The PDK used here is ASAP7 with modified .lib files: the timing, capacitance and power values were changed, while the .lef, .gds and wire RC files are unchanged. All results below are for the modified .lib, and differ from what the original PDK gives.

==> config.mk <==
export PLATFORM = asap7
export DESIGN_NAME = ir_key_ctrl
export DESIGN_NICKNAME = d
export VERILOG_FILES = /design/src/rtl/ir_pkg.sv /design/src/rtl/ir_evt_fifo.sv /design/src/rtl/ir_key_ctrl.sv
export SDC_FILE = /design/constraint.sdc
export NUM_CORES = 1
export LEC_CHECK = 0
export BUFFER_PORTS_ARGS = -buffer_cell BUFx2_ASAP7_75t_R
export CAP_MARGIN = 10
export CORE_MARGIN = 0.75
export CORE_UTILIZATION = 30
export CORNER = WC
export CTS_CLUSTER_SIZE = 20
export DETAILED_ROUTE_END_ITERATION = 16
export GPL_ROUTABILITY_DRIVEN = 0
export HOLD_SLACK_MARGIN = 6.0
export SYNTH_ARGS = -nofsm -noshare
export SYNTH_HDL_FRONTEND = slang
export SYNTH_SLANG_ARGS = --single-unit
export WC_NLDM_LIB_FILES = /design/modified/asap7sc7p5t_AO_RVT_SS_nldm_211120.lib /design/modified/asap7sc7p5t_INVBUF_RVT_SS_nldm_220122.lib /design/modified/asap7sc7p5t_OA_RVT_SS_nldm_211120.lib /design/modified/asap7sc7p5t_SIMPLE_RVT_SS_nldm_211120.lib /design/modified/asap7sc7p5t_SEQ_RVT_SS_nldm_220123.lib
==> constraint.sdc <==
# times in ps, capacitances in fF
create_clock -name clk -period 1310 [get_ports clk]
set_input_delay 131 -clock clk [delete_from_list [all_inputs] [get_ports clk]]
set_output_delay 131 -clock clk [all_outputs]
set_load 2 [all_outputs]
==> src/rtl/ir_pkg.sv <==
// Shared types for the IR key controller: event kinds, event record and NEC frame layout.
package ir_pkg;

  typedef enum logic [1:0] {
    EVT_PRESS   = 2'd0,
    EVT_REPEAT  = 2'd1,
    EVT_RELEASE = 2'd2
  } ir_evt_kind_e;

  typedef struct packed {
    ir_evt_kind_e kind;
    logic [7:0]   code;
  } ir_evt_t;

  localparam int NEC_ADDR_LSB  = 0;
  localparam int NEC_NADDR_LSB = 8;
  localparam int NEC_CMD_LSB   = 16;
  localparam int NEC_NCMD_LSB  = 24;

  function automatic logic [7:0] nec_byte(input logic [31:0] frame, input int lsb);
    return frame[lsb +: 8];
  endfunction

endpackage

==> src/rtl/ir_evt_fifo.sv <==
// Synchronous event FIFO whose head is presented through registered outputs.
module ir_evt_fifo
  import ir_pkg::*;
#(
  parameter int DEPTH = 4
) (
  input  logic                     clk,
  input  logic                     rst_n,
  input  logic                     push,
  input  ir_evt_t                  wdata,
  input  logic                     pop,
  output logic                     full,
  output logic                     empty,
  output logic [$clog2(DEPTH):0]   free_count,
  output logic                     o_valid,
  output ir_evt_t                  o_head
);

  localparam int AW = $clog2(DEPTH);
  localparam int CW = AW + 1;

  ir_evt_t         r_mem [DEPTH];
  logic [AW-1:0]   r_wr;
  logic [AW-1:0]   r_rd;
  logic [CW-1:0]   r_cnt;

  logic            w_wr_en;
  logic            w_rd_en;
  logic [AW-1:0]   w_rd_nxt;
  logic [CW-1:0]   w_cnt_nxt;

  assign full       = (r_cnt == CW'(DEPTH));
  assign empty      = (r_cnt == '0);
  assign free_count = CW'(DEPTH) - r_cnt;

  assign w_wr_en   = push && !full;
  assign w_rd_en   = pop && !empty;
  assign w_rd_nxt  = r_rd + AW'(w_rd_en);
  assign w_cnt_nxt = r_cnt + CW'(w_wr_en) - CW'(w_rd_en);

  always_ff @(posedge clk) begin
    if (w_wr_en) r_mem[r_wr] <= wdata;
  end

  // The head register bypasses the array when the next head is the entry being written now.
  always_ff @(posedge clk or negedge rst_n) begin
    if (!rst_n) begin
      r_wr    <= '0;
      r_rd    <= '0;
      r_cnt   <= '0;
      o_valid <= 1'b0;
      o_head  <= '0;
    end else begin
      r_wr    <= r_wr + AW'(w_wr_en);
      r_rd    <= w_rd_nxt;
      r_cnt   <= w_cnt_nxt;
      o_valid <= (w_cnt_nxt != '0);
      o_head  <= (w_wr_en && (w_rd_nxt == r_wr)) ? wdata : r_mem[w_rd_nxt];
    end
  end

endmodule

==> src/rtl/ir_key_ctrl.sv <==
// Turns NEC decoder frames into press/repeat/release key events with FIFO back-pressure.
module ir_key_ctrl
  import ir_pkg::*;
#(
  parameter logic [7:0]  DEV_ADDR      = 8'h00,
  parameter bit          ADDR_ANY      = 1'b0,
  parameter logic [15:0] RELEASE_TICKS = 16'd12000,
  parameter logic [3:0]  REPEAT_FRAMES = 4'd3,
  parameter int          FIFO_DEPTH    = 4
) (
  input  logic        clk,
  input  logic        rst_n,
  input  logic        dec_ready,
  input  logic [31:0] dec_command,
  output logic        dec_enable,
  output logic        evt_valid,
  input  logic        evt_ready,
  output logic [7:0]  evt_code,
  output logic [1:0]  evt_kind,
  output logic        held,
  output logic [7:0]  err_count
);

  typedef enum logic {ST_IDLE, ST_HELD} state_e;

  state_e      r_state;
  logic        r_rdy_q, r_rdy_q2, r_cap_vld;
  logic [31:0] r_frame;
  logic [7:0]  r_key;
  logic [3:0]  r_rpt;
  logic [15:0] r_timer;
  logic        r_push, r_pend, r_held, r_dec_en;
  ir_evt_t     r_push_evt;
  logic [7:0]  r_err;

  logic        w_full, w_empty, w_valid, w_pop, w_drop;
  logic        w_frame_ok, w_frame_bad, w_cmd_ok, w_addr_ok;
  logic [7:0]  w_addr, w_naddr, w_cmd, w_ncmd;
  logic [$clog2(FIFO_DEPTH):0] w_free;
  ir_evt_t     w_head;

  function automatic logic [7:0] sat_add(input logic [7:0] cnt, input logic [1:0] inc);
    logic [8:0] sum;
    sum = {1'b0, cnt} + {7'd0, inc};
    return sum[8] ? 8'hFF : sum[7:0];
  endfunction

  // Frame edge detection on the registered ready level; the command is sampled on the edge.
  always_ff @(posedge clk or negedge rst_n) begin
    if (!rst_n) begin
      r_rdy_q   <= 1'b0;
      r_rdy_q2  <= 1'b0;
      r_cap_vld <= 1'b0;
      r_frame   <= '0;
    end else begin
      r_rdy_q   <= dec_ready;
      r_rdy_q2  <= r_rdy_q;
      r_cap_vld <= r_rdy_q && !r_rdy_q2;
      if (r_rdy_q && !r_rdy_q2) r_frame <= dec_command;
    end
  end

  assign w_addr      = nec_byte(r_frame, NEC_ADDR_LSB);
  assign w_naddr     = nec_byte(r_frame, NEC_NADDR_LSB);
  assign w_cmd       = nec_byte(r_frame, NEC_CMD_LSB);
  assign w_ncmd      = nec_byte(r_frame, NEC_NCMD_LSB);
  assign w_cmd_ok    = (w_cmd == ~w_ncmd);
  assign w_addr_ok   = ADDR_ANY || ((w_addr == ~w_naddr) && (w_addr == DEV_ADDR));
  assign w_frame_ok  = r_cap_vld && w_cmd_ok && w_addr_ok;
  assign w_frame_bad = r_cap_vld && !(w_cmd_ok && w_addr_ok);

  // A key change pushes release now and leaves the press pending for the following cycle.
  always_ff @(posedge clk or negedge rst_n) begin
    if (!rst_n) begin
      r_state    <= ST_IDLE;
      r_held     <= 1'b0;
      r_key      <= '0;
      r_rpt      <= '0;
      r_timer    <= '0;
      r_push     <= 1'b0;
      r_push_evt <= '0;
      r_pend     <= 1'b0;
    end else begin
      r_push <= 1'b0;
      if (r_pend) begin
        r_push     <= 1'b1;
        r_push_evt <= '{kind: EVT_PRESS, code: r_key};
        r_pend     <= 1'b0;
      end
      case (r_state)
        ST_IDLE: begin
          if (w_frame_ok) begin
            r_push     <= 1'b1;
            r_push_evt <= '{kind: EVT_PRESS, code: w_cmd};
            r_key      <= w_cmd;
            r_rpt      <= '0;
            r_timer    <= '0;
            r_state    <= ST_HELD;
            r_held     <= 1'b1;
          end
        end
        ST_HELD: begin
          if (w_frame_ok) begin
            r_timer <= '0;
            if (w_cmd == r_key) begin
              if (r_rpt + 4'd1 == REPEAT_FRAMES) begin
                r_rpt      <= '0;
                r_push     <= 1'b1;
                r_push_evt <= '{kind: EVT_REPEAT, code: r_key};
              end else begin
                r_rpt <= r_rpt + 4'd1;
              end
            end else begin
              r_push     <= 1'b1;
              r_push_evt <= '{kind: EVT_RELEASE, code: r_key};
              r_pend     <= 1'b1;
              r_key      <= w_cmd;
              r_rpt      <= '0;
            end
          end else if (r_timer == RELEASE_TICKS - 16'd1) begin
            r_push     <= 1'b1;
            r_push_evt <= '{kind: EVT_RELEASE, code: r_key};
            r_timer    <= '0;
            r_state    <= ST_IDLE;
            r_held     <= 1'b0;
          end else if (r_timer != 16'hFFFF) begin
            r_timer <= r_timer + 16'd1;
          end
        end
        default: begin
          r_state <= ST_IDLE;
          r_held  <= 1'b0;
        end
      endcase
    end
  end

  assign w_pop  = evt_valid && evt_ready && !w_empty;
  assign w_drop = r_push && w_full;

  ir_evt_fifo #(.DEPTH(FIFO_DEPTH)) u_fifo (
    .clk        (clk),
    .rst_n      (rst_n),
    .push       (r_push),
    .wdata      (r_push_evt),
    .pop        (w_pop),
    .full       (w_full),
    .empty      (w_empty),
    .free_count (w_free),
    .o_valid    (w_valid),
    .o_head     (w_head)
  );

  always_ff @(posedge clk or negedge rst_n) begin
    if (!rst_n) begin
      r_dec_en <= 1'b1;
      r_err    <= '0;
    end else begin
      r_dec_en <= (w_free >= ($clog2(FIFO_DEPTH)+1)'(2));
      r_err    <= sat_add(r_err, {1'b0, w_frame_bad} + {1'b0, w_drop});
    end
  end

  assign dec_enable = r_dec_en;
  assign evt_valid  = w_valid;
  assign evt_code   = w_head.code;
  assign evt_kind   = w_head.kind;
  assign held       = r_held;
  assign err_count  = r_err;

endmodule
==> asap7_excerpts/config.mk <==
# From asap7/config.mk (excerpt)
# The design's config.mk overrides what is set with ?=.
export DONT_USE_CELLS          = *x1p*_ASAP7* *xp*_ASAP7*
export DONT_USE_CELLS          += SDF* ICG*
export IO_PLACER_H             ?= M4
export IO_PLACER_V             ?= M5
export MIN_ROUTING_LAYER       ?= M2
export MIN_CLK_ROUTING_LAYER   ?= M4
export MAX_ROUTING_LAYER       ?= M7
==> asap7_excerpts/tech.lef <==
# From asap7/lef/asap7_tech_1x_201209.lef (excerpt)
LAYER M1
  TYPE ROUTING ;
  DIRECTION VERTICAL ;
  PITCH 0.036 ;
  WIDTH 0.018 ;
END M1
LAYER M2
  TYPE ROUTING ;
  DIRECTION HORIZONTAL ;
  WIDTH 0.018 ;
  PITCH 0.045 0.036 ;
END M2
LAYER M3
  TYPE ROUTING ;
  DIRECTION VERTICAL ;
  PITCH 0.036 ;
  WIDTH 0.018 ;
END M3
LAYER M4
  TYPE ROUTING ;
  DIRECTION HORIZONTAL ;
  PITCH 0.048 ;
  WIDTH 0.024 ;
END M4
LAYER M5
  TYPE ROUTING ;
  DIRECTION VERTICAL ;
  PITCH 0.048 ;
  WIDTH 0.024 ;
END M5
LAYER M6
  TYPE ROUTING ;
  DIRECTION HORIZONTAL ;
  PITCH 0.064 ;
  WIDTH 0.032 ;
END M6
LAYER M7
  TYPE ROUTING ;
  DIRECTION VERTICAL ;
  PITCH 0.064 ;
  WIDTH 0.032 ;
  TYPE ROUTING ;
  DIRECTION VERTICAL ;
END M7
# From asap7/lef/asap7sc7p5t_28_R_1x_220121a.lef (excerpt)
SITE asap7sc7p5t
  CLASS CORE ;
  SIZE 0.054 BY 0.270 ;
END asap7sc7p5t
==> asap7_excerpts/setRC.tcl <==
# From asap7/setRC.tcl (excerpt)
# kohm/um and fF/um, for estimates until the routed wires are extracted.
set_layer_rc -layer M2 -resistance 4.62311E-02 -capacitance 1.84542E-01
set_layer_rc -layer M3 -resistance 3.63251E-02 -capacitance 1.53955E-01
set_layer_rc -layer M4 -resistance 2.03083E-02 -capacitance 1.89434E-01
set_layer_rc -layer M5 -resistance 1.93005E-02 -capacitance 1.71593E-01
set_layer_rc -layer M6 -resistance 1.18619E-02 -capacitance 1.76146E-01
set_layer_rc -layer M7 -resistance 1.25311E-02 -capacitance 1.47030E-01
set_wire_rc -signal -resistance 3.23151E-02 -capacitance 1.73323E-01
set_wire_rc -clock -resistance 5.13971E-02 -capacitance 1.44549E-01
==> asap7_excerpts/modified/cells.lib <==
/* Modified .lib (not the original ASAP7 values) */
/* An excerpt, not the whole library; the values are the modified ones that the flow read. Cells:
   for some kinds of gate, the type with the most instances after synthesis (run 1). Some cells of
   the worst setup path after synthesis (run 1) are included. Some of that path's arcs have their
   delay table, with only the index points near the path's slews and loads. Where several tables fit
   an arc's edges, the slowest sets its delay; tables that set no delay on this path are left out.
   The other tables are samples, cut to their first index points. Units and nominal conditions, the
   same in each file, are given once. Other cells, attributes and tables are omitted. */
/* /design/modified/asap7sc7p5t_AO_RVT_SS_nldm_211120.lib (modified) */
library (asap7sc7p5t_AO_RVT_SS_nldm_211120) {
  delay_model : table_lookup;
  capacitive_load_unit (1,ff);
  leakage_power_unit : "1pW";
  time_unit : "1ps";
  voltage_unit : "1V";
  input_threshold_pct_fall : 50;
  input_threshold_pct_rise : 50;
  nom_voltage : 0.63;
  output_threshold_pct_fall : 50;
  output_threshold_pct_rise : 50;
  slew_lower_threshold_pct_fall : 10;
  slew_lower_threshold_pct_rise : 10;
  slew_upper_threshold_pct_fall : 90;
  slew_upper_threshold_pct_rise : 90;
  lu_table_template (delay_template_7x7_x1) {
    variable_1 : input_net_transition;
    variable_2 : total_output_net_capacitance;
  }
  power_lut_template (power_template_7x7_x1) {
    variable_1 : input_transition_time;
    variable_2 : total_output_net_capacitance;
  }
  cell (AO21x1_ASAP7_75t_R) {
    area : 0.08748;
    leakage_power () {
      value : 1420.06;
    }
    pin (Y) {
      direction : output;
      function : "(A1 * A2) + (B)";
      timing () {
        related_pin : "A1";
        timing_sense : positive_unate;
        timing_type : combinational;
        cell_rise (delay_template_7x7_x1) {
          index_1 ("5, 10, 20");
          index_2 ("0.72, 1.44");
          values ( \
            "26.7381, 32.4278", \
            "28.1064, 33.7995", \
            "30.7528, 36.4087" \
          );
        }
      }
      internal_power () {
        related_pin : "B";
        when : "(!A1 * !A2)";
        rise_power (power_template_7x7_x1) {
          index_1 ("5, 10");
          index_2 ("0.72, 1.44");
          values ( \
            "0.0635769, 0.0656625", \
            "0.0617353, 0.0639016" \
          );
        }
      }
    }
    pin (A1) {
      direction : input;
      capacitance : 0.565957;
    }
    pin (A2) {
      direction : input;
      capacitance : 0.581077;
    }
    pin (B) {
      direction : input;
      capacitance : 0.582055;
    }
  }
}
/* /design/modified/asap7sc7p5t_INVBUF_RVT_SS_nldm_220122.lib (modified) */
library (asap7sc7p5t_INVBUF_RVT_SS_nldm_211120) {
  lu_table_template (delay_template_7x7_x1) {
    variable_1 : input_net_transition;
    variable_2 : total_output_net_capacitance;
  }
  cell (BUFx2_ASAP7_75t_R) {
    area : 0.0729;
    leakage_power () {
      value : 1621.87;
    }
    pin (Y) {
      direction : output;
      function : "A";
    }
    pin (A) {
      direction : input;
      capacitance : 0.48624;
    }
  }
  cell (BUFx3_ASAP7_75t_R) {
    area : 0.08748;
    pin (Y) {
      direction : output;
      function : "A";
      timing () {
        related_pin : "A";
        timing_sense : positive_unate;
        timing_type : combinational;
        cell_rise (delay_template_7x7_x1) {
          index_1 ("20, 40");
          index_2 ("2.88, 5.76, 11.52");
          values ( \
            "35.5087, 43.2077, 57.7536", \
            "43.2694, 50.9338, 65.4694" \
          );
        }
      }
    }
    pin (A) {
      direction : input;
      capacitance : 0.564199;
    }
  }
  cell (INVx1_ASAP7_75t_R) {
    area : 0.04374;
    leakage_power () {
      value : 466.724;
    }
    pin (Y) {
      direction : output;
      function : "!A";
      timing () {
        related_pin : "A";
        timing_sense : negative_unate;
        timing_type : combinational;
        cell_rise (delay_template_7x7_x1) {
          index_1 ("5, 10");
          index_2 ("0.72, 1.44");
          values ( \
            "12.8175, 18.8641", \
            "15.1001, 21.1884" \
          );
        }
      }
    }
    pin (A) {
      direction : input;
      capacitance : 0.555615;
    }
  }
}
/* /design/modified/asap7sc7p5t_OA_RVT_SS_nldm_211120.lib (modified) */
library (asap7sc7p5t_OA_RVT_SS_nldm_211120) {
  lu_table_template (delay_template_7x7_x1) {
    variable_1 : input_net_transition;
    variable_2 : total_output_net_capacitance;
  }
  power_lut_template (power_template_7x7_x1) {
    variable_1 : input_transition_time;
    variable_2 : total_output_net_capacitance;
  }
  cell (OA21x2_ASAP7_75t_R) {
    area : 0.10206;
    leakage_power () {
      value : 2420.81;
    }
    pin (Y) {
      direction : output;
      function : "(A1 * B) + (A2 * B)";
      timing () {
        related_pin : "A1";
        timing_sense : positive_unate;
        timing_type : combinational;
        cell_rise (delay_template_7x7_x1) {
          index_1 ("20, 40");
          index_2 ("1.44, 2.88, 5.76");
          values ( \
            "36.5879, 42.6017, 53.1454", \
            "43.391, 49.3837, 59.8466" \
          );
        }
      }
      internal_power () {
        related_pin : "B";
        when : "(!A1 * A2)";
        rise_power (power_template_7x7_x1) {
          index_1 ("5, 10");
          index_2 ("1.44, 2.88");
          values ( \
            "0.0812159, 0.0847836", \
            "0.0800795, 0.0835216" \
          );
        }
      }
    }
    pin (A1) {
      direction : input;
      capacitance : 0.456574;
    }
    pin (A2) {
      direction : input;
      capacitance : 0.483202;
    }
    pin (B) {
      direction : input;
      capacitance : 0.473131;
    }
  }
}
/* /design/modified/asap7sc7p5t_SIMPLE_RVT_SS_nldm_211120.lib (modified) */
library (asap7sc7p5t_SIMPLE_RVT_SS_nldm_211120) {
  lu_table_template (delay_template_7x7_x1) {
    variable_1 : input_net_transition;
    variable_2 : total_output_net_capacitance;
  }
  cell (AND2x2_ASAP7_75t_R) {
    area : 0.08748;
    leakage_power () {
      value : 1264.74;
    }
    pin (Y) {
      direction : output;
      function : "(A * B)";
    }
    pin (A) {
      direction : input;
      capacitance : 0.340097;
    }
    pin (B) {
      direction : input;
      capacitance : 0.372695;
    }
  }
  cell (AND3x1_ASAP7_75t_R) {
    area : 0.08748;
    pin (Y) {
      direction : output;
      function : "(A * B * C)";
      timing () {
        related_pin : "C";
        timing_sense : positive_unate;
        timing_type : combinational;
        cell_rise (delay_template_7x7_x1) {
          index_1 ("40, 80");
          index_2 ("1.44, 2.88");
          values ( \
            "57.9658, 70.5383", \
            "65.681, 78.5905" \
          );
        }
      }
    }
    pin (A) {
      direction : input;
      capacitance : 0.416988;
    }
    pin (B) {
      direction : input;
      capacitance : 0.388461;
    }
    pin (C) {
      direction : input;
      capacitance : 0.387861;
    }
  }
  cell (FAx1_ASAP7_75t_R) {
    area : 0.20412;
    leakage_power () {
      value : 1925.63;
    }
    pin (CON) {
      direction : output;
      function : "(!A * !B) + (!A * !CI) + (!B * !CI)";
      timing () {
        related_pin : "B";
        timing_sense : negative_unate;
        timing_type : combinational;
        when : "(A * !CI)";
        cell_fall (delay_template_7x7_x1) {
          index_1 ("10, 20, 40");
          index_2 ("1.44, 2.88, 5.76");
          values ( \
            "35.0726, 49.8277, 78.9776", \
            "38.8665, 53.5457, 82.699", \
            "46.6441, 61.4869, 90.2695" \
          );
        }
      }
    }
    pin (SN) {
      direction : output;
      function : "(A * B * !CI) + (A * !B * CI) + (!A * B * CI) + (!A * !B * !CI)";
    }
    pin (A) {
      direction : input;
      capacitance : 1.29469;
    }
    pin (B) {
      direction : input;
      capacitance : 1.41662;
    }
    pin (CI) {
      direction : input;
      capacitance : 1.075;
    }
  }
  cell (NAND2x1_ASAP7_75t_R) {
    area : 0.08748;
    leakage_power () {
      value : 785.323;
    }
    pin (Y) {
      direction : output;
      function : "(!A) + (!B)";
      timing () {
        related_pin : "A";
        timing_sense : negative_unate;
        timing_type : combinational;
        cell_rise (delay_template_7x7_x1) {
          index_1 ("40, 80");
          index_2 ("0.72, 1.44");
          values ( \
            "31.9158, 38.4006", \
            "43.0927, 51.9435" \
          );
        }
      }
    }
    pin (A) {
      direction : input;
      capacitance : 0.961895;
    }
    pin (B) {
      direction : input;
      capacitance : 0.961422;
    }
  }
  cell (NOR2x1_ASAP7_75t_R) {
    area : 0.08748;
    leakage_power () {
      value : 892.67;
    }
    pin (Y) {
      direction : output;
      function : "(!A * !B)";
      timing () {
        related_pin : "B";
        timing_sense : negative_unate;
        timing_type : combinational;
        cell_rise (delay_template_7x7_x1) {
          index_1 ("40, 80, 160");
          index_2 ("1.44, 2.88, 5.76");
          values ( \
            "41.0987, 56.5493, 84.6335", \
            "51.7027, 72.6169, 104.535", \
            "64.7565, 92.6276, 134.996" \
          );
        }
      }
    }
    pin (A) {
      direction : input;
      capacitance : 0.770968;
    }
    pin (B) {
      direction : input;
      capacitance : 0.783636;
    }
  }
  cell (OR3x1_ASAP7_75t_R) {
    area : 0.08748;
    leakage_power () {
      value : 997.444;
    }
    pin (Y) {
      direction : output;
      function : "(A) + (B) + (C)";
    }
    pin (A) {
      direction : input;
      capacitance : 0.598605;
    }
    pin (B) {
      direction : input;
      capacitance : 0.556884;
    }
    pin (C) {
      direction : input;
      capacitance : 0.557452;
    }
  }
  cell (OR5x1_ASAP7_75t_R) {
    area : 0.11664;
    pin (Y) {
      direction : output;
      function : "(A) + (B) + (C) + (D) + (E)";
      timing () {
        related_pin : "D";
        timing_sense : positive_unate;
        timing_type : combinational;
        cell_rise (delay_template_7x7_x1) {
          index_1 ("10, 20, 40, 80");
          index_2 ("0.72, 1.44, 2.88");
          values ( \
            "33.2429, 39.454, 50.8889", \
            "37.7003, 43.879, 55.292", \
            "46.1576, 52.2862, 63.6452", \
            "59.6025, 65.8708, 77.1981" \
          );
        }
      }
    }
    pin (A) {
      direction : input;
      capacitance : 0.526533;
    }
    pin (B) {
      direction : input;
      capacitance : 0.473866;
    }
    pin (C) {
      direction : input;
      capacitance : 0.472181;
    }
    pin (D) {
      direction : input;
      capacitance : 0.473577;
    }
    pin (E) {
      direction : input;
      capacitance : 0.51412;
    }
  }
  cell (TIEHIx1_ASAP7_75t_R) {
    area : 0.04374;
    leakage_power () {
      value : 0.744823;
    }
    pin (H) {
      direction : output;
      function : "1";
    }
  }
  cell (XNOR2x2_ASAP7_75t_R) {
    area : 0.16038;
    leakage_power () {
      value : 2820.77;
    }
    pin (Y) {
      direction : output;
      function : "(A * B) + (!A * !B)";
    }
    pin (A) {
      direction : input;
      capacitance : 0.938279;
    }
    pin (B) {
      direction : input;
      capacitance : 0.893143;
    }
  }
  cell (XOR2x1_ASAP7_75t_R) {
    area : 0.17496;
    pin (Y) {
      direction : output;
      function : "(A * !B) + (!A * B)";
      timing () {
        related_pin : "A";
        timing_sense : positive_unate;
        timing_type : combinational;
        when : "!B";
        cell_fall (delay_template_7x7_x1) {
          index_1 ("20, 40, 80");
          index_2 ("0.72, 1.44");
          values ( \
            "60.3492, 65.2065", \
            "67.9557, 72.7678", \
            "80.4088, 85.4655" \
          );
        }
      }
    }
    pin (A) {
      direction : input;
      capacitance : 1.46388;
    }
    pin (B) {
      direction : input;
      capacitance : 1.47188;
    }
  }
}
/* /design/modified/asap7sc7p5t_SEQ_RVT_SS_nldm_220123.lib (modified) */
library (asap7sc7p5t_SEQ_RVT_SS_nldm_220123) {
  lu_table_template (delay_template_7x7) {
    variable_1 : input_net_transition;
    variable_2 : total_output_net_capacitance;
  }
  power_lut_template (passive_power_template_7x1) {
    variable_1 : input_transition_time;
  }
  cell (DFFASRHQNx1_ASAP7_75t_R) {
    area : 0.37908;
    leakage_power () {
      value : 3523.86;
    }
    pin (QN) {
      direction : output;
      function : "IQN";
      timing () {
        related_pin : "CLK";
        timing_sense : non_unate;
        timing_type : rising_edge;
        cell_fall (delay_template_7x7) {
          index_1 ("5, 10");
          index_2 ("1.44, 2.88, 5.76");
          values ( \
            "88.8014, 102.855, 123.2", \
            "90.6361, 104.692, 125.023" \
          );
        }
      }
    }
    pin (CLK) {
      direction : input;
      capacitance : 0.329826;
      internal_power () {
        when : "(!D * !RESETN * !SETN * !QN)";
        rise_power (passive_power_template_7x1) {
          index_1 ("5, 10, 20");
          values ( \
            "0.135852, 0.134845, 0.133252" \
          );
        }
      }
    }
    pin (D) {
      direction : input;
      capacitance : 0.401136;
    }
    pin (RESETN) {
      direction : input;
      capacitance : 0.535059;
    }
    pin (SETN) {
      direction : input;
      capacitance : 0.780072;
    }
    ff (IQN,IQNN) {
      clear : "!SETN";
      clocked_on : "CLK";
      next_state : "!D";
      preset : "!RESETN";
    }
  }
}
Results with the modified .lib:
======== The excerpt's cells in the synthesized netlist (run 1) ========
instances and area
  cell type         number  area of all instances (µm²)
  DFFASRHQNx1       104     39.424
  INVx1             87      3.805
  OA21x2            82      8.369
  AO21x1            71      6.211
  NAND2x1           64      5.599
  OR3x1             63      5.511
  NOR2x1            62      5.424
  BUFx2             37      2.697
  XNOR2x2           16      2.566
  OR5x1             13      1.516
  AND2x2            9       0.787
  AND3x1            8       0.700
  BUFx3             8       0.700
  FAx1              2       0.408
  XOR2x1            1       0.175
  TIEHIx1           1       0.044
  other types (19)  152     25.282
  total             780     109.219

======== Worst setup path after synthesis (run 1), arc by arc ========
No wires, ideal clock.
start of the path
  kind .................................... register -> register
  clock arrival at the launching flip-flop .. 0.0 ps
arcs
  cell type    pins     edges       input transition (ps)  load (fF)  cell delay (ps)
  DFFASRHQNx1  CLK->QN  rise->fall  0.0                    4.65       113.5
  XOR2x1       A->Y     fall->fall  75.9                   0.93       80.6
  NAND2x1      A->Y     fall->rise  45.9                   0.46       31.1
  OR5x1        D->Y     rise->rise  30.7                   1.77       50.9
  BUFx3        A->Y     rise->rise  37.8                   4.73       47.4
  OA21x2       A1->Y    rise->rise  33.5                   1.42       41.1
  FAx1         B->CON   rise->fall  20.0                   2.26       47.3
  OR3x1        B->Y     fall->fall  77.0                   2.61       82.1
  OR3x1        C->Y     fall->fall  45.1                   2.88       76.4
  NOR2x1       B->Y     fall->rise  47.4                   1.93       48.6
  AND3x1       C->Y     rise->rise  64.1                   2.77       74.4
  OR2x2        A->Y     rise->rise  60.4                   0.40       48.1
at the end point
  arrival ................................. 741.5 ps
  data required time ...................... 1276.0 ps
  path slack .............................. 534.6 ps

Results with the modified .lib:
==> impl_metrics.toml, run 1 <==
[status]
outcome = "finished, final reports clean"

[critical_path]
path_class = "reg2reg"
cp-endpoint = "u_fifo.o_head[3]"
crit_required_ps = 1441
reg2reg_from = "u_fifo.r_cnt[1]"
startpoint_type = "register"
crit_path_max_fanout = 24
endpoint_kind = "register"
reg2reg_to = "u_fifo.o_head[3]"
cp.arrival_ps = 1016
reg2reg_depth = 8
worstSetupStartpoint = "u_fifo.r_cnt[1]"
reg2reg_slack_ps = 425

[die]
start_util_pct = 30.32
core_um2 = 360.3
die_x_um = 20.58
dieArea_um2 = 423.5
ios = 57
die_h_um = 20.58
num_rows = 70

[layout]
drive_above_1_share_pct = 24.84
fin_nets = 959
antenna_cells = 0
area_growth_pct = 14.30

[sta]
hold_ws_ps = 21.06
setup_viol = 0
fin_crit_ps = 885.2
hold_viol = 0
fmaxAchievable_ghz = 1.130
post-route-period-util_pct = 67.57
timing_worst_slew_pin_value_ps = 292.9
grt_setup_unrepaired = "no"
finalMaxSlewViolations = 0
max-slew-margin-rel_pct = 8.464
setup_tns_ps = 0
fin_skew_ps = 8.582

[run]
cap_violations = 0

[routing]
num_vias = 7211
drc = 0
ant_nets = 0
drt_iter0_drc = 225
drt_wl_total_um = 1987
vias_per_cell = 6.714
dr.pass1.iters = 4
wl_per_cell_um = 1.850

[synthesis]
yosys.area.top_type = "DFFASRHQNx1"
ys_ff_latch = 144
synth_seq_area_share_pct = 46.78
netlist_area_um2 = 109.2
syn_avg_cell_area_um2 = 0.1400
synth-async-reset-ratio_pct = 72.22
syn_inst = 780
synth_area_leaders = "DFFASRHQNx1 (36%), DFFHQNx1 (11%), OA21x2 (7.7%)"
yosysUniqueCellTypes = 35
synth.top_cell.area_share_pct = 36.10
synth_ff_type = "DFFASRHQNx1"
yosysWarnings = 1

[clock_tree]
cts_resized = 0
ctsHtreeMaxLevel = 4
cts.path.max_buffers = 2
cts_root_buf = "BUFx4"
clk_latency_ps = 143
cts_sinks = 144
cts_tree = "done"
clk_pin_slew_worst_paths_ps = 25
cts_buffers = 17

[global_routing]
grt_pass1_wl_um = 3193
grt_usage_pct = 5.769
grt.overflow.total = 0
grt_max_degree = 62
grt_pass1_vias = 6454

[min_path]
hold_class = "in2reg"

[place]
hpwl_um = 1442
portBuffers = 56

[pwr]
powerDensity_mw_per_mm2 = 2016
peakVddDrop_uv = 774.5
p_leak_nw = 1100
report_power, final:
part | total (mW) | internal [mW] | switching [mW]
combinational | 0.100 | 0.0461 | 0.0533
clock | 0.0773 | 0.0435 | 0.0338
sequential | 0.0742 | 0.0633 | 0.0106
repair_timing:
action,in CTS,in global routing
setup buffers,0,0
endpoints found under the setup margin,0,0
hold buffers,1,0
hold endpoints to repair,1,0
critical path, cell delays in order (launching register included):
cell and delay, ps:
DFFASRHQNx1 125, NAND3x1 46, AND4x1 62, BUFx3 72, XOR2x2 121, INVx2 98, XNOR2x1 133, NOR2x1 148
OA21x2 63
cell type report:
cell class / instances / area (um^2)
fillers: 1652 / 235.4
well taps: 140 / 4.082
flip-flops and latches: 144 / 51.09
repair buffers: 65 / 4.884
clock buffers: 27 / 5.322
inverters: 89 / 3.922
tie cells: 104 / 4.549
clock inverters: 5 / 0.3353
multi-input cells: 500 / 50.65
sequential cells by signal, indices dropped and copies added (netlist names), 2 cells and up:
register	count
r_rpt	4
err_count	8
u_fifo.r_mem	40
u_fifo.r_rd	2
u_fifo.r_wr	2
r_push_evt	10
u_fifo.o_head	10
r_timer	16
r_key	8
r_frame	32
u_fifo.r_cnt	3
per-layer routing:
layer / wire length, um / vias up / share of wire [%] / global-route usage [%]
M2: 857 / 4043 / 43 / 14.05
M7: 0 / - / 0 / 0
M6: 0 / 0 / 0 / 0
M1: - / 2820 / - / -
M3: 962 / 311 / 48 / 11.04
M5: 41 / 0 / 2.1 / 1.582
M4: 126 / 37 / 6.3 / 1.593
synth_stat cells (4+ instances only):
cell type and instances:
NAND3x1 11, AO21x1 71, AND2x2 9, AND3x1 8, OAI21x1 5, NAND2x1 64, OR3x1 63, AND4x1 8
XNOR2x1 4, DFFHQNx1 40, OA21x2 82, OR5x1 13, BUFx3 8, DFFASRHQNx1 104, BUFx2 37, XNOR2x2 16
OR4x1 22, NOR2x1 62, INVx1 87, XOR2x2 6, AO32x1 19, OR2x2 15, AO221x1 9
worst min path at each step:
stage,startpoint,endpoint,slack (ps),cells past startpoint
floorplan,r_rdy_q,r_rdy_q2,78,1
global placement,r_rdy_q,r_rdy_q2,81,1
detailed placement,r_rdy_q,r_rdy_q2,83,1
CTS,dec_ready,r_rdy_q,16,2
global route,dec_ready,r_rdy_q,10,2
finish,dec_ready,r_rdy_q,21,2
cell families (layout without fill, tap and decap cells):
group                    count (synthesis)  count (layout)  synth area share (%)
XOR/XNOR                                27              27                 4.032
other                                    1             104               0.04005
adder cells (fa/ha/maj)                  2               2                0.3738
buffers and inverters                  135             186                 6.808
flip-flops                             144             144                 46.78
AO/OA/AOI/OAI                          195             195                 18.33
AND/OR/NAND/NOR                        276             276                 23.64
per-stage QoR:
step                      util [%]  setup WS [ps]  instances  total power, mW  cell area, um^2
after floorplan                  -          534.6        883           0.1613            113.7
after global placement       33.06          462.2       1041           0.1749            119.1
after detailed placement     33.06          443.9       1041           0.1759            119.1
after CTS                    34.65          436.9       1074           0.2532            124.8
after global routing         34.65          402.3       1074           0.2632            124.8
final                        34.65          424.8       1074           0.2517            124.8
cell usage in the layout, fill, tap and decap left out, drive strengths merged:
cell	instances
AND4	8
OR5	13
AO32	19
OA211	2
AND2	9
TIEHI	104
BUF	92
OR3	63
OAI21	5
OR4	22
FA	2
XOR2	7
DFFHQN	40
AOI21	2
AND3	8
AO221	9
NAND2	64
OA31	1
AO31	1
OR2	15
NAND3	11
INV	94
XNOR2	20
NOR2	63
AOI22	1
OA21	82
DFFASRHQN	104
AO22	2
AO21	71
Note: power is estimated with default switching activity, not from simulation.
==> inputs of run 2 (changes only) <==
clock period = 710 ps   (was 1310 ps; I/O delays follow)
Results with the modified .lib:
==> run 2 against run 1 <==
  * Clock skew decreased by 0.69 ps
  * Power increased by 83%
  * Routed wire length increased by 2.5%
  * Non-clock buffer count increased by 102
  * Global-route usage increased by 0.16 points
  * Clock power increased by 64%
  * First-iteration DRC count decreased by 20%
  * Register-to-register slack got worse by 410 ps
  * Core utilization increased by 2.1 points
  * Fmax increased by 28%
  * Via count increased by 5.3%
  * Critical endpoint is now err_count[0]
==> impl_metrics.toml, run 2 (synthesis gave the netlist of run 1 again) <==
[critical_path]
crit_required_ps = 842
startpoint_type = "register"
path_class = "reg2reg"
crit_path_max_fanout = 5
cp.arrival_ps = 825
endpoint_kind = "register"

[sta]
fmaxAchievable_ghz = 1.443
timing_worst_slew_pin_value_ps = 251.6
hold_ws_ps = 23.70
setup_viol = 0
grt_setup_unrepaired = "no"
fin_crit_ps = 693.0
finalMaxSlewViolations = 0
hold_viol = 0
fin_skew_ps = 7.894
post-route-period-util_pct = 97.61
setup_tns_ps = 0
max-slew-margin-rel_pct = 21.39

[pwr]
switching_share_pct = 40.43
powerDensity_mw_per_mm2 = 3488
p_comb_share_pct = 43.6
p_leak_nw = 1195
total_power_uw = 461.4
intPower_uw = 273.7
switching_power_uw = 186.6
peakVddDrop_uv = 1537
p_clk_share_pct = 27.5
p_seq_share_pct = 28.9

[min_path]
hold_class = "in2reg"

[clock_tree]
cts_sinks = 144
ctsHtreeMaxLevel = 4
clk_pin_slew_worst_paths_ps = 25
clk_latency_ps = 142
cts.path.max_buffers = 2
cts_tree = "done"
cts_buffers = 17
cts_root_buf = "BUFx4"

[routing]
wl_m2_um = 893
wl_per_cell_um = 1.732
drc = 0
drt_wl_total_um = 2037
m3_length_um = 986
num_vias = 7590
ant_nets = 0
vias_per_cell = 6.454
drt_iter0_drc = 180
dr.pass1.iters = 3
m4WireLength_um = 122

[global_routing]
grt_pass1_wl_um = 3335
grt.overflow.total = 0
grt_usage_pct = 5.926
grt_pass1_vias = 6877
grt_max_degree = 65

[layout]
fin_nets = 1061
reg_top3 = "u_fifo.r_mem x40, r_frame x32, r_timer x16"
area_growth_pct = 21.15
largest_reg_flops = 40
layout_commonest_cell = "BUFx2"
drive_above_1_share_pct = 32.43
mostFrequentLayoutCells = "BUFx2 (126), DFFASRHQNx1 (104), TIEHIx1 (104)"
largest_register = "u_fifo.r_mem"
antenna_cells = 0

[run]
cap_violations = 0

[status]
outcome = "finished, final reports clean"

[die]
die_h_um = 20.58
core_um2 = 360.3
num_rows = 70
start_util_pct = 30.32
ios = 57
die_x_um = 20.58
dieArea_um2 = 423.5

[place]
portBuffers = 56
hpwl_um = 1419
run 2: cell types whose count changed in the layout (fill, tap and decap cells not counted), moves of 2 or more:
| cell | change |
|---|---|
| BUFx10 | -5 |
| INVx2 | -2 |
| BUFx2 | +68 |
| BUFx6f | +3 |
| BUFx3 | +32 |
| INVx3 | +4 |
run 2: final timing paths:
kind	startpoint	endpoint	slack, ps	depth (start not counted)
max in group asynchronous	rst_n	dec_enable	609	4
setup / recovery	r_frame[4]	err_count[0]	17	10
min in group asynchronous	rst_n	u_fifo.r_rd[1]	38	4
hold reg to reg	r_rdy_q	r_rdy_q2	82	1
setup reg to reg	r_frame[4]	err_count[0]	17	10
hold / removal	dec_ready	r_rdy_q	24	4
run 2: stage by stage:
step / setup slack [ps] / cell area, um^2 / std cells / util, %
3_3_place_gp: 17.39 / 121.3 / 1065 / 33.68
5_1_grt: 1.008 / 132.3 / 1176 / 36.73
3_5_place_dp: 5.160 / 121.3 / 1065 / 33.68
2_1_floorplan: -50.64 / 113.7 / 883 / -
6_report: 16.99 / 132.3 / 1176 / 36.73
4_1_cts: 6.692 / 131.4 / 1167 / 36.47
run 2: what timing repair did:
action,in CTS,in global routing
setup buffers,2,8
endpoints found under the hold margin,79,2
endpoints found under the setup margin,2,5
hold buffers,68,1
pin swaps,0,2
cloned,0,0
run 2: power by group through the flow:
stage	sequential (mW)	combinational, mW	clock, mW
after floorplan	0.135	0.162	0
after global placement	0.136	0.197	0
after detailed placement	0.136	0.198	0
after CTS	0.133	0.202	0.129
after global routing	0.135	0.214	0.137
final	0.133	0.201	0.127
run 2: layout make-up:
| class | instances | area (um^2) |
|---|---|---|
| Clock buffer | 24 | 4.228 |
| Clock inverter | 8 | 0.6124 |
| Fill cell | 1711 | 228.0 |
| Inverter | 89 | 3.922 |
| Multi-Input combinational cell | 500 | 50.83 |
| Sequential cell | 144 | 51.09 |
| Tap cell | 140 | 4.082 |
| Tie cell | 104 | 4.549 |
| Timing Repair Buffer | 167 | 13.01 |
run 2: routing by layer:
metal	up-vias	global-route usage, %	share of wire (%)
M5	0	1.497	1.7
M4	33	1.730	6.0
M2	4250	14.47	44
M3	283	11.33	48
M6	0	0	0
M7	-	0	0
M1	3024	-	-
run 2: worst max-delay path: stages (launching register included):
cell and delay [ps]:
DFFASRHQNx1 103, AND2x2 60, OR4x1 78, OR4x1 85
OA21x2 51, FAx1 45, OR3x1 48, OR3x1 50
NOR2x2 43, AND3x4 74, OR2x2 43
==> inputs of run 3 (changes only) <==
PLACE_DENSITY_LB_ADDON = 0.2   (was unset)
Results with the modified .lib:
==> run 3 against run 2 <==
  * Via count fell by 0.72%
  * Final area shrank 0.30%
  * Sequential power about the same
  * Routed wire length is 0.20% lower
  * Critical endpoint is now err_count[1]
  * Largest cell class unchanged
  * Largest power group unchanged
  * Highest routed layer unchanged
==> impl_metrics.toml, run 3 (synthesis gave the netlist of run 1 again) <==
[die]
num_rows = 70
die_h_um = 20.58
ios = 57
core_um2 = 360.3
die_x_um = 20.58
dieArea_um2 = 423.5
start_util_pct = 30.32

[sta]
finalMaxSlewViolations = 0
fin_ws_ps = 36.38
fin_skew_ps = 10.14
timing_worst_slew_pin_value_ps = 247.9
hold_ws_ps = 21.50
grt_setup_unrepaired = "no"
post-route-period-util_pct = 94.88
fin_crit_ps = 673.6
max-slew-margin-rel_pct = 22.53
hold_viol = 0
fmaxAchievable_ghz = 1.485
setup_viol = 0

[critical_path]
crit_required_ps = 843
crit_slowest_cell = "DFFASRHQNx1"
endpoint_kind = "register"
startpoint_type = "register"
cp.depth = 10
crit_buf_inv = 0
slowest_delay_ps = 106
reg2reg_depth = 10
path_class = "reg2reg"
critical-path-top-delay-family = "simple AND/OR/NAND/NOR gates"
path_cells = "AND2x2 -> OR4x1 -> OR4x1 -> OA21x2 -> FAx1 -> OR3x1 -> OR3x1 -> NOR2x1 -> AND3x4 -> OR2x2"
crit_path_max_fanout = 5
cp.arrival_ps = 806

[layout]
area_growth_pct = 20.78
drive_above_1_share_pct = 32.34
final_core_utilization_pct = 36.62
mostFrequentLayoutCells = "BUFx2 (126), DFFASRHQNx1 (104), TIEHIx1 (104)"
final_area_um2 = 131.9
antenna_cells = 0
largest_register = "u_fifo.r_mem"
largest_reg_flops = 40
fillers = 1779
fin_nets = 1061
reg_top3 = "u_fifo.r_mem x40, r_frame x32, r_timer x16"
multi_input_area_um2 = 50.77
layout_commonest_cell = "BUFx2"
seq_area_um2 = 51.09

[min_path]
hold_class = "in2reg"
whs_path_depth = 4

[status]
outcome = "finished, final reports clean"

[global_routing]
grt_pass1_wl_um = 3365
grt_pass1_vias = 6960
grt_max_degree = 40
grt.overflow.total = 0
grt_usage_pct = 6.017

[pwr]
p_leak_nw = 1192
powerDensity_mw_per_mm2 = 3428
total_power_uw = 452.2
peakVddDrop_uv = 1693

[clock_tree]
clk_pin_slew_worst_paths_ps = 26
cts.path.max_buffers = 2
cts_tree = "done"
cts_buffers = 17
cts_sinks = 144
clk_latency_ps = 145
cts_root_buf = "BUFx4"
ctsHtreeMaxLevel = 4

[routing]
wl_per_cell_um = 1.729
vias_per_cell = 6.407
wl_m2_um = 909
m4WireLength_um = 104
num_vias = 7535
drt_iter0_drc = 167
m3_length_um = 983
drt_wl_total_um = 2033
dr.pass1.iters = 4
drc = 0
ant_nets = 0

[place]
placed_area_um2 = 121.3
hpwl_um = 1425
pre_cts_slack_ps = 12.07
portBuffers = 56

[run]
cap_violations = 0
[run 3: worst reg2reg max path, delay by kind of cell (launching register included)]
kind	cells	stage delay, ps
adders and majority gates	1	45
AOI/OAI and AO/OA	1	46
and+or+nand+nor	8	466
DFF	1	106
[run 3: layout make-up]
class | count | share of cell area, %
inverters | 89 | 2.973
flip-flops and latches | 144 | 38.73
repair buffers | 167 | 9.859
well taps | 140 | 3.095
multi-input cells | 500 | 38.48
clock buffers | 21 | 2.851
tie cells | 104 | 3.448
clock inverters | 11 | 0.5637
[run 3: worst paths after layout]
check / from / end / slack [ps]
hold reg to reg: r_rdy_q / r_rdy_q2 / 83
min in group asynchronous: rst_n / r_timer[1] / 30
setup / recovery: r_frame[4] / err_count[1] / 36
hold / removal: dec_command[26] / r_frame[26] / 22
setup reg to reg: r_frame[4] / err_count[1] / 36
max in group asynchronous: rst_n / u_fifo.o_head[3] / 597
[run 3: per-stage QoR]
step,TNS [ps],cells
floorplan,-255.1,883
global placement,0,1065
detailed placement,0,1065
CTS,0,1166
global route,0,1176
finish,0,1176
[run 3: timing repair]
action,4_1_cts,5_1_grt
setup endpoints to repair,0,6
endpoints found under the hold margin,72,0
setup buffers,0,10
hold buffers,69,0
[run 3: per-layer routing]
layer  part of all wire [%]  GRT usage [%]  vias to the layer above
M1                        -              -                     3026
M2                       45          14.35                     4233
M3                       48          11.81                      233
M4                      5.1          1.857                       43
M5                      1.8          1.383                        0
M6                        0              0                        0
M7                        0              0                        -
[run 3: report_power, final]
group,internal [mW],leakage (nW),switching [mW]
logic,0.0931,805,0.104
clock network,0.0580,71.8,0.0633
registers,0.117,315,0.0162
